`config.mk`:
```
export PLATFORM = ihp-sg13g2
export DESIGN_NAME = mod_n_counter
export DESIGN_NICKNAME = d
export VERILOG_FILES = /design/src/rtl/mod_n_counter.sv
export SDC_FILE = /design/constraint.sdc
export NUM_CORES = 1
export LEC_CHECK = 0
export ABC_AREA = 1
export BUFFER_PORTS_ARGS = -buffer_cell sg13g2_buf_2
export CAP_MARGIN = 30
export CORE_AREA = 20 20 83 86
export CTS_BUF_LIST = sg13g2_buf_2
export DETAILED_ROUTE_END_ITERATION = 7
export DIE_AREA = 0 0 103 106
export GPL_TIMING_DRIVEN = 1
export HOLD_SLACK_MARGIN = 0.02
export SETUP_SLACK_MARGIN = 0.5
export SLEW_MARGIN = 20
export SYNTH_ARGS = -nofsm -noshare
export SYNTH_HDL_FRONTEND = slang
export SYNTH_SLANG_ARGS = --single-unit
export TNS_END_PERCENT = 5
```
`constraint.sdc`:
```
create_clock -name clk -period 1.4 [get_ports clk]
set_input_delay 0.28 -clock clk [delete_from_list [all_inputs] [get_ports clk]]
set_output_delay 0.28 -clock clk [all_outputs]
set_load 0.01 [all_outputs]
```
`src/rtl/mod_n_counter.sv`:
```
// mod_n_counter: cascadable modulo-N up/down counter with load, wrap/load-error pulses and decimal digits
// Ports:
//    clk, rst           clock and synchronous active-high reset
//    en, cin            count enable and cascade carry-in; a step happens when both are 1
//    up                 direction, 1 = increment, 0 = decrement
//    load, load_val     synchronous parallel load; out-of-range values clamp to MODULUS-1
//    nums               registered count
//    cout               combinational terminal-count carry for the next stage
//    wrap, load_err     registered one-cycle pulses
//    tens, ones         combinational decimal digits of nums
module mod_n_counter #(
   parameter int MODULUS = 60,
   parameter int WIDTH   = 6
) (
   input  logic             clk,
   input  logic             rst,
   input  logic             en,
   input  logic             cin,
   input  logic             up,
   input  logic             load,
   input  logic [WIDTH-1:0] load_val,
   output logic [WIDTH-1:0] nums,
   output logic             cout,
   output logic             wrap,
   output logic             load_err,
   output logic [3:0]       tens,
   output logic [3:0]       ones
);
   localparam logic [WIDTH-1:0] MAX   = WIDTH'(MODULUS - 1);
   // one extra bit so MODULUS == 2**WIDTH still compares correctly
   localparam logic [WIDTH:0]   MOD_W = (WIDTH + 1)'(MODULUS);
   logic [WIDTH-1:0] nums_q, nums_d;
   logic             wrap_q, wrap_d;
   logic             err_q, err_d;
   logic             step, at_top, at_bot, in_range;
   logic [31:0]      n32;
   always_comb begin
      step     = en && cin;
      at_top   = nums_q == MAX;
      at_bot   = nums_q == '0;
      cout     = step && (up ? at_top : at_bot);
      in_range = {1'b0, load_val} < MOD_W;
      nums_d   = load ? (in_range ? load_val : MAX) :
                 step ? (up ? (at_top ? '0 : nums_q + 1'b1) : (at_bot ? MAX : nums_q - 1'b1)) :
                 nums_q;
      wrap_d   = !load && cout;
      err_d    = load && !in_range;
      n32      = 32'(nums_q);
      tens     = 4'(n32 / 32'd10);
      ones     = 4'(n32 % 32'd10);
   end
   always_ff @(posedge clk) begin
      if (rst) begin
         nums_q <= '0;
         wrap_q <= 1'b0;
         err_q  <= 1'b0;
      end else begin
         nums_q <= nums_d;
         wrap_q <= wrap_d;
         err_q  <= err_d;
      end
   end
   assign nums     = nums_q;
   assign wrap     = wrap_q;
   assign load_err = err_q;
endmodule
```
# Word level (Yosys, flattened, before mapping)
# Index checks and enable logic that the tools add are counted.
# word_totals
elab_cells	24
input_bits	12
output_inout_bits	17
ff_bits	8
# op_classes
n_addsub	2
div_mod_pow	2
magnitude_cmp	1
muxes	7
eq_ne	1
n_reduce_logical	8
# ops
cell	n
6-bit 2-to-1 mux	6
6-bit by 4-bit divider with 32-bit output, second input constant	1
6-bit by 4-bit modulo with 32-bit output, second input constant	1
6-bit by 1-bit adder with 6-bit output, second input constant	1
6-bit == test, second input constant	1
6-bit zero test	1
6-bit less-than comparator, second input constant	1
6-bit by 1-bit subtractor with 6-bit output, second input constant	1
1-bit logical AND	4
1-bit zero test	2
2-bit nonzero test	1
1-bit 2-to-1 mux	1

# Depth between registers and ports, before layout
# Gate-level depths: netlist of run 1.
# logic_depth
depth_word	5
ltp_mapped	15
depth_no_buf	14

# Worst setup path after synthesis of run 1
# OpenSTA, ideal clock, no wires.
# synth_path
kind	register -> output
startpoint	register nums_q[3] (netlist: nums[3])
endpoint	output port ones[2]
stages_incl_launch_ff	13
required_time_ns	1.120
path_slack_ns	0.140
arrival_time_ns	0.980
n_path_buf	0
cell_sequence	dfrbpq_1 > nand2_1 > nand2_2 > nand2_2 > nand2_2 > nand2_2 > nand2_2 > nand3_1 > nand2_1 > nand2_2 > nand2_1 > nand2_1 > nand2_1
# synth_between
elab_chain_len	1
# synth_lines
item	line_no	rtl
start, declared	32	logic [WIDTH-1:0] nums_q, nums_d;
start signal, assigned	58	nums_q <= nums_d;
6-bit by 4-bit modulo with 32-bit output	50	ones = 4'(n32 % 32'd10);
end, declared	27	output logic [3:0] ones
# Every way passes these cells.

# Worst setup path after layout of run 1
# layout_path
startpoint	register nums_q[5] (netlist: nums[5])
endpoint	output port ones[2]
# The elaborated chain is that of the path after synthesis.

==> impl_metrics.env, run 1 <==
export IMPL_drive_above_1_share_pct=40.2
export IMPL_final_area_mm2=0.00205
export IMPL_drtIter0Drc=121
export IMPL_vias_per_cell=5.25
export IMPL_cp_common_cell="nand2_2"
export IMPL_final_seq_area_um2=403
export IMPL_gr_usage_all_layers_pct=4.84
export IMPL_htree_levels=1
export IMPL_gp_congestion=0.477
export IMPL_grt_most_used_layer="Metal2"
export IMPL_syn_inst=124
export IMPL_ys_types=26
export IMPL_area_delta_synth_final_pct=44.1
export IMPL_die_w_um=103
export IMPL_route_vias_total=993
export IMPL_dp_slack_ns=0.0752
export IMPL_hold_class="in -> reg"
export IMPL_setup_viol=5
export IMPL_initial_core_util_pct=37.6
export IMPL_hpwl_mm=2.78
export IMPL_rows=16
export IMPL_min_period_ns=1.44
export IMPL_die_area_mm2=0.0109
export IMPL_synth_main_ff_cell="dfrbpq_1"
export IMPL_setup_worst_path_class="reg -> out"
export IMPL_skew_ns=0.00118
export IMPL_cts_tree="done"
export IMPL_cts_sinks=8
export IMPL_total_power_w=0.000726
export IMPL_slew_headroom_pct=93.7
export IMPL_multi_input_area_um2=876
export IMPL_peakVddDrop_v=0.00426
export IMPL_path_clk_slew_ns=0.05
export IMPL_antenna_found_initial=0
export IMPL_portBuffers=27
export IMPL_synth_warnings=1
export IMPL_timing_final_crit_share_pct=103
export IMPL_cts_hold_buf=0
export IMPL_grt_use_metal2_pct=14.4
export IMPL_arrival_ns=1.16
export IMPL_wl_mm=3.81
export IMPL_grt_max_degree=9
export IMPL_clk_latency_ns=0.16
export IMPL_max_stage_delay_ns=0.22
export IMPL_leakage_nw=119
export IMPL_grt_pass1_wl_mm=5.72
export IMPL_wire_per_inst_um=20.1
export IMPL_postPlaceCellArea_mm2=0.00170
export IMPL_grt_remaining_overflow=0
export IMPL_cts_root_buf="buf_2"
export IMPL_metal3_usage_pct=6.22
export IMPL_power_density_mw_per_mm2=355
export IMPL_grt_use_metal4_pct=0
export IMPL_drc=0
export IMPL_drv_slew=0
export IMPL_synthesis_area_mm2=0.00142
export IMPL_drv_fanout=0
export IMPL_ys_ff_latch=8
export IMPL_first_pass_iters=4
export IMPL_clock_path_buffers=2
export IMPL_yosys_top_cells_area="dfrbpq_1 (28%), nand2_1 (9.7%), nand2_2 (8.4%)"
export IMPL_slowest_stage="dfrbpq_2"
export IMPL_outcome="complete, but fails checks"
export IMPL_rsz0062_at_grt="true"
export IMPL_yosys_area_top_type_share_pct=27.6
export IMPL_yosysTopAreaCell="dfrbpq_1"
export IMPL_max_freq_mhz=696
export IMPL_violations="setup timing"
export IMPL_worst_slack_ns=-0.0372
export IMPL_diodes=0
export IMPL_crit_required_ns=1.12
export IMPL_synth_common_cells="nand2_1 (19), inv_1 (17), o21ai_1 (13)"
export IMPL_first_global_vias=923
export IMPL_avgSynthCellArea_um2=11.5
export IMPL_taps=0
export IMPL_path_max_fanout=5
export IMPL_cap_viol_max_count=0
export IMPL_yosysSeqAreaShare_pct=27.6
export IMPL_ios=29
export IMPL_fillers=232
export IMPL_core_area_mm2=0.00377
export IMPL_path_cells="buf_2, a21oi_2, nand2_2, nand3_1, nand3_1, nand2_2, nand2_2, nand2_2, nand2_2, nand2_2, buf_8"
export IMPL_ant_nets=0
export IMPL_worst_slew_pin_slew_ns=0.157
export IMPL_numCtsBuffers=3
export IMPL_nets=202
export IMPL_critPathLaunchType="flip-flop"
export IMPL_yosys_cell_count_top_type="nand2_1"
export IMPL_die_height_um=106
export IMPL_cp_end_kind="output pin"
export IMPL_finalHoldViolCount=0
==> final cells by class <==
type / instances / area share (%)
sequential: 8 / 19.7
inverter: 20 / 6.21
clock buffer: 4 / 1.77
tie: 9 / 3.19
timing repair buffer: 59 / 26.3
multi-input combinational: 89 / 42.8
==> metrics by stage <==
stage | hold WS, ns | cells | TNS (ns) | utilization, %
6_report | 0.296 | 189 | -0.102 | 54.2
5_1_grt | 0.292 | 189 | -0.619 | 54.2
4_1_cts | 0.295 | 187 | -0.0494 | 52.7
3_5_place_dp | 0.373 | 157 | 0 | 45.1
3_3_place_gp | 0.366 | 157 | 0 | 45.1
2_1_floorplan | 0.333 | 131 | 0 | -
==> power by group <==
group	total, W	internal (W)	switching [W]
sequential	0.000344	0.000330	0.0000135
combinational	0.000274	0.000125	0.000149
clock	0.000108	0.0000560	0.0000523
total	0.000726	0.000511	0.000215
==> critical path: cells and delay by family, from the launching register on <==
family | cells | cell delay [ns]
and+or+nand+nor | 8 | 0.51
AOI/OAI and AO/OA | 1 | 0.10
buffers and inverters | 2 | 0.16
DFF | 1 | 0.22
==> cell families after synthesis <==
logic type / Yosys count / share of synthesized area (%)
and+or+nand+nor: 57 / 35.8
AOI/OAI and AO/OA: 29 / 19.7
other: 2 / 1.02
DFF: 8 / 27.6
xor gates and xnor gates: 3 / 3.07
buffers and inverters: 25 / 12.9
==> sequential cells by signal, summed over array words and instances, names as in the netlist <==
| signal | cells |
|---|---|
| nums | 6 |
| load_err | 1 |
| wrap | 1 |
==> routing by layer <==
layer | routed length [um] | vias up | share of wire, %
Metal1 | - | 525 | -
Metal2 | 2250 | 436 | 59
Metal3 | 1380 | 32 | 36
Metal4 | 180 | 0 | 4.7
Metal5 | 0 | - | 0
==> path summary, 6_finish.rpt <==
check                              from  endpoint  slack, ns  cells past startpoint
worst max-delay path            nums[5]   ones[2]      -0.04                     11
worst min-delay path                rst   nums[2]       0.30                      2
worst max register to register  nums[0]   nums[5]       0.24                     10
worst min register to register  nums[0]   nums[0]       0.40                      2
==> layout by cell type (no fill, tap or decap), types with 7 or more instances in the layout <==
cell type / synthesis / layout
nand3_1: 7 / 7
nand2_1: 19 / 11
nand2_2: 11 / 19
buf_1: 2 / 25
o21ai_1: 13 / 13
inv_1: 17 / 14
tiehi: 1 / 8
buf_2: 1 / 34
nor2_1: 9 / 8
a21oi_1: 12 / 11
==> what timing repair did <==
action | in CTS | in global routing
setup buffers | 26 | 2
endpoints found under the setup margin | 13 | 17
resized for setup | 16 | 8
pin swaps | 11 | 7
Power figures use the tool's default switching activity.
==> inputs of run 2 (changes only) <==
--- a/config.mk
+++ b/config.mk
@@ -14,9 +14,10 @@
 export DIE_AREA = 0 0 103 106
 export GPL_TIMING_DRIVEN = 1
 export HOLD_SLACK_MARGIN = 0.02
+export PLACE_DENSITY = 0.62
 export SETUP_SLACK_MARGIN = 0.5
 export SLEW_MARGIN = 20
 export SYNTH_ARGS = -nofsm -noshare
 export SYNTH_HDL_FRONTEND = slang
 export SYNTH_SLANG_ARGS = --single-unit
-export TNS_END_PERCENT = 5
+export TNS_END_PERCENT = 10
==> impl_metrics.env, run 2 (synthesis gave the netlist of run 1 again) <==
export IMPL_multi_input_area_um2=889
export IMPL_wire_per_inst_um=19.7
export IMPL_cp_end_kind="output pin"
export IMPL_initial_core_util_pct=37.6
export IMPL_first_global_vias=947
export IMPL_rows=16
export IMPL_cts_root_buf="buf_2"
export IMPL_cts_tree="done"
export IMPL_clock_path_buffers=2
export IMPL_crit_buf_inv=3
export IMPL_taps=0
export IMPL_gr_usage_all_layers_pct=4.82
export IMPL_cts_sinks=8
export IMPL_ant_nets=0
export IMPL_power_frac_seq_pct=48.1
export IMPL_setup_worst_path_class="reg -> out"
export IMPL_critPathLaunchType="flip-flop"
export IMPL_timing_final_crit_share_pct=102
export IMPL_drv_slew=0
export IMPL_crit_family="simple AND/OR/NAND/NOR gates"
export IMPL_utilization_pct=54.2
export IMPL_hold_class="in -> reg"
export IMPL_cts_hold_buf=0
export IMPL_final_area_mm2=0.00205
export IMPL_die_height_um=106
export IMPL_drv_fanout=0
export IMPL_grt_pass1_wl_mm=5.75
export IMPL_final_cell_mix="buf_1 (33), buf_2 (31), nand2_2 (16)"
export IMPL_die_w_um=103
export IMPL_fin_setup_tns_ns=-0.0861
export IMPL_clkPwrFrac_pct=15.5
export IMPL_r2r_end="nums[4]"
export IMPL_clk_latency_ns=0.15
export IMPL_min_period_ns=1.43
export IMPL_hpwl_mm=2.82
export IMPL_path_max_fanout=5
export IMPL_wl_mm=3.78
export IMPL_cp_common_cell="nand2_2"
export IMPL_slew_headroom_pct=93.6
export IMPL_final_seq_area_um2=403
export IMPL_grt_remaining_overflow=0
export IMPL_diodes=0
export IMPL_p_sw_w=0.000215
export IMPL_drc=0
export IMPL_hold_start="load"
export IMPL_antenna_found_initial=0
export IMPL_path_clk_slew_ns=0.05
export IMPL_die_area_mm2=0.0109
export IMPL_drive_above_1_share_pct=38.5
export IMPL_gp_congestion=0.490
export IMPL_power_density_mw_per_mm2=348
export IMPL_whs_ns=0.252
export IMPL_p_comb_share_pct=36.3
export IMPL_max_stage_delay_ns=0.23
export IMPL_first_pass_iters=4
export IMPL_portBuffers=27
export IMPL_area_delta_synth_final_pct=44.1
export IMPL_worst_slew_pin_slew_ns=0.161
export IMPL_p_int_w=0.000497
export IMPL_rsz0062_at_grt="true"
export IMPL_violations="setup timing"
export IMPL_hold_path_end="wrap"
export IMPL_final_common_cell="buf_1"
export IMPL_cp_startpoint="nums[3]"
export IMPL_skew_ns=0.00109
export IMPL_leakage_nw=117
export IMPL_p_sw_share_pct=30.2
export IMPL_worst_slack_ns=-0.0349
export IMPL_grt_max_degree=9
export IMPL_hold_depth=2
export IMPL_numCtsBuffers=3
export IMPL_crit_required_ns=1.12
export IMPL_route_vias_total=986
export IMPL_ios=29
export IMPL_nets=205
export IMPL_max_freq_mhz=697
export IMPL_htree_levels=1
export IMPL_vias_per_cell=5.14
export IMPL_arrival_ns=1.15
export IMPL_dp_slack_ns=0.0927
export IMPL_cap_viol_max_count=0
export IMPL_path_cells="buf_1, nor3_2, inv_2, nand2_2, nand2_2, nand2_2, nand2_2, nand2_1, nand2_2, nand2_1, nand2_2, nand2_2, buf_2"
export IMPL_largest_register_ffs=6
export IMPL_finalHoldViolCount=0
export IMPL_slowest_stage="dfrbpq_2"
export IMPL_peakVddDrop_v=0.00318
export IMPL_fillers=240
export IMPL_r2r_start="nums[4]"
export IMPL_drtIter0Drc=62
export IMPL_core_area_mm2=0.00377
export IMPL_postPlaceCellArea_mm2=0.00170
export IMPL_outcome="complete, but fails checks"
export IMPL_setup_viol=5
export IMPL_reg2reg_depth=9
export IMPL_r2r_setup_slack_ns=0.21
-- run 2: cell count changes in the layout (fill, tap and decap cells not counted), sizes merged --
cell | before | now
buf | 63 | 66
-- run 2: power by group through the flow --
stage / logic, W / clock network (W) / registers (W)
2_1_floorplan: 0.000137 / 0 / 0.000346
3_3_place_gp: 0.000206 / 0 / 0.000347
3_5_place_dp: 0.000209 / 0 / 0.000347
4_1_cts: 0.000248 / 0.000115 / 0.000341
5_1_grt: 0.000284 / 0.000127 / 0.000344
6_report: 0.000259 / 0.000111 / 0.000343
-- run 2: stage by stage --
step | cells | total power [W]
final | 192 | 0.000712
after global routing | 192 | 0.000755
after CTS | 190 | 0.000705
after detailed placement | 157 | 0.000556
after global placement | 157 | 0.000552
after floorplan | 131 | 0.000484
-- run 2: final cells by class --
| type | count | area share (%) |
|---|---|---|
| multi-input cells | 89 | 43.4 |
| repair buffers | 62 | 25.5 |
| flip-flops and latches | 8 | 19.7 |
| inverters | 20 | 6.38 |
| tie cells | 9 | 3.19 |
| clock buffers | 4 | 1.77 |
-- run 2: what timing repair did --
action | CTS | global route
endpoints found under the hold margin | 0 | 0
resized for setup | 11 | 11
pin swaps | 9 | 8
setup buffers | 29 | 2
endpoints found under the setup margin | 14 | 17
-- run 2: layer usage --
layer | global-route usage [%] | wire length [um] | vias to the layer above
Metal1 | - | - | 533
Metal2 | 13.5 | 2140 | 428
Metal3 | 6.78 | 1500 | 25
Metal4 | 0 | 138 | 0
Metal5 | 0 | 0 | -
-- run 2: how the worst max path moves through the flow --
| stage | end | slack [ns] | depth (start not counted) |
|---|---|---|---|
| floorplan | ones[2] | 0.18 | 15 |
| global placement | ones[2] | 0.12 | 13 |
| detailed placement | ones[2] | 0.09 | 13 |
| CTS | ones[2] | -0.04 | 14 |
| global route | ones[2] | -0.14 | 15 |
| finish | ones[2] | -0.03 | 13 |
==> inputs of run 3 (changes only) <==
--- a/config.mk
+++ b/config.mk
@@ -10,6 +10,7 @@
 export CAP_MARGIN = 30
 export CORE_AREA = 20 20 83 86
 export CTS_BUF_LIST = sg13g2_buf_2
+export CTS_CLUSTER_DIAMETER = 120
 export DETAILED_ROUTE_END_ITERATION = 7
 export DIE_AREA = 0 0 103 106
 export GPL_TIMING_DRIVEN = 1
==> constraint.sdc (replaced) <==
create_clock -name clk -period 1.83 [get_ports clk]
set_input_delay 0.0915 -clock clk [delete_from_list [all_inputs] [get_ports clk]]
set_output_delay 0.0915 -clock clk [all_outputs]
set_load 0.01 [all_outputs]
==> impl_metrics.env, run 3 (synthesis gave the netlist of run 1 again) <==
export IMPL_outcome="finished, final reports clean"
export IMPL_die_height_um=106
export IMPL_max_freq_mhz=781
export IMPL_drv_fanout=0
export IMPL_drtIter0Drc=44
export IMPL_final_cell_mix="buf_2 (31), inv_1 (16), nand2_2 (15), nand2_1 (15)"
export IMPL_area_delta_synth_final_pct=30.4
export IMPL_hold_class="in -> reg"
export IMPL_r2r_start="nums[0]"
export IMPL_fillers=266
export IMPL_skew_ns=0.00537
export IMPL_hpwl_mm=2.71
export IMPL_largest_register_ffs=6
export IMPL_die_area_mm2=0.0109
export IMPL_wl_mm=3.46
export IMPL_arrival_ns=1.19
export IMPL_antenna_found_initial=0
export IMPL_final_common_cell="buf_2"
export IMPL_postPlaceCellArea_mm2=0.00167
export IMPL_wire_per_inst_um=20.1
export IMPL_grt_pass1_wl_mm=5.26
export IMPL_htree_levels=1
export IMPL_cp_startpoint="nums[3]"
export IMPL_critPathLaunchType="flip-flop"
export IMPL_initial_core_util_pct=37.6
export IMPL_setup_worst_path_class="reg -> out"
export IMPL_rsz0062_at_grt="true"
export IMPL_timing_final_crit_share_pct=70.0
export IMPL_grt_max_degree=9
export IMPL_drc=0
export IMPL_crit_required_ns=1.74
export IMPL_finalHoldViolCount=0
export IMPL_worst_slew_pin_slew_ns=0.258
export IMPL_grt_remaining_overflow=0
export IMPL_drv_slew=0
export IMPL_power_density_mw_per_mm2=276
export IMPL_setup_viol=0
export IMPL_first_global_vias=940
export IMPL_path_clk_slew_ns=0.06
export IMPL_cts_root_buf="buf_2"
export IMPL_hold_start="rst"
export IMPL_multi_input_area_um2=851
export IMPL_min_period_ns=1.28
export IMPL_path_max_fanout=5
export IMPL_die_w_um=103
export IMPL_ant_nets=0
export IMPL_peakVddDrop_v=0.00474
export IMPL_nets=186
export IMPL_r2r_setup_slack_ns=0.61
export IMPL_leakage_nw=123
export IMPL_clk_latency_ns=0.16
export IMPL_final_seq_area_um2=399
export IMPL_portBuffers=27
export IMPL_cap_viol_max_count=0
export IMPL_diodes=0
export IMPL_first_pass_iters=4
export IMPL_route_vias_total=911
export IMPL_cts_tree="done"
export IMPL_rows=16
export IMPL_vias_per_cell=5.30
export IMPL_total_power_w=0.000512
export IMPL_ios=29
export IMPL_fin_setup_tns_ns=0
export IMPL_gp_congestion=0.512
export IMPL_gr_usage_all_layers_pct=4.24
export IMPL_numCtsBuffers=3
export IMPL_taps=0
export IMPL_cp_end_kind="output pin"
export IMPL_clock_path_buffers=2
export IMPL_slew_headroom_pct=89.7
export IMPL_cts_sinks=8
export IMPL_final_area_mm2=0.00185
export IMPL_core_area_mm2=0.00377
export IMPL_drive_above_1_share_pct=35.5
## run 3: changes by cell type in the layout (fill, tap and decap cells not counted), moves of 2 or more
cell,change
buf_1,-20
dfrbpq_1,+2
dfrbpq_2,-2
inv_1,+4
inv_2,-4
nor2_1,+3
nor2_2,-3
## run 3: per-layer routing
layer   vias up  global-route usage (%)  wire (um)
Metal2      397                    10.7       1980
Metal5        -                       0          0
Metal3       18                    6.85       1430
Metal1      496                       -          -
Metal4        0                       0         51
## run 3: path summary, 6_finish.rpt
path              endpoint  cells past startpoint
setup / recovery   ones[2]                     13
hold / removal    load_err                      2
setup reg to reg   nums[4]                     10
hold reg to reg    nums[2]                      2
## run 3: repair_timing
| action | CTS | global route |
|---|---|---|
| pin swaps | 0 | 5 |
| setup buffers | 0 | 14 |
| hold endpoints to repair | 0 | 0 |
| gates resized for setup | 6 | 9 |
| hold buffers | 0 | 0 |
| endpoints found under the setup margin | 3 | 5 |
## run 3: area by class of cell
cell class	instances	share of cell area (%)
multi-input cells	89	45.9
flip-flops and latches	8	21.5
repair buffers	43	20.9
inverters	20	6.66
tie cells	9	3.53
clock buffers	3	1.47
## run 3: report_power, final
part | internal, W | switching, W | total [W]
logic | 0.0000746 | 0.000102 | 0.000176
registers | 0.000251 | 0.0000109 | 0.000262
clock network | 0.0000325 | 0.0000408 | 0.0000734
total | 0.000358 | 0.000153 | 0.000512
## run 3: stage by stage
step           hold slack, ns  setup slack, ns  util [%]  cells
2_1_floorplan           0.144            0.758         -    131
3_3_place_gp            0.279            0.634      44.2    155
3_5_place_dp            0.278            0.580      44.2    155
4_1_cts                 0.106            0.508      45.4    158
5_1_grt                 0.110            0.437      49.1    172
6_report                0.113            0.549      49.1    172
## run 3: worst max-delay path: stages, from the launching register on
cell,delay (ns)
dfrbpq_2,0.22
buf_2,0.09
nor3_2,0.12
inv_1,0.07
nand2_2,0.05
nand2_2,0.06
nand2_1,0.05
nand2_2,0.05
nand2_2,0.04
nand2_2,0.07
nand2_2,0.04
nand2_2,0.05
nand2_1,0.04
buf_2,0.09
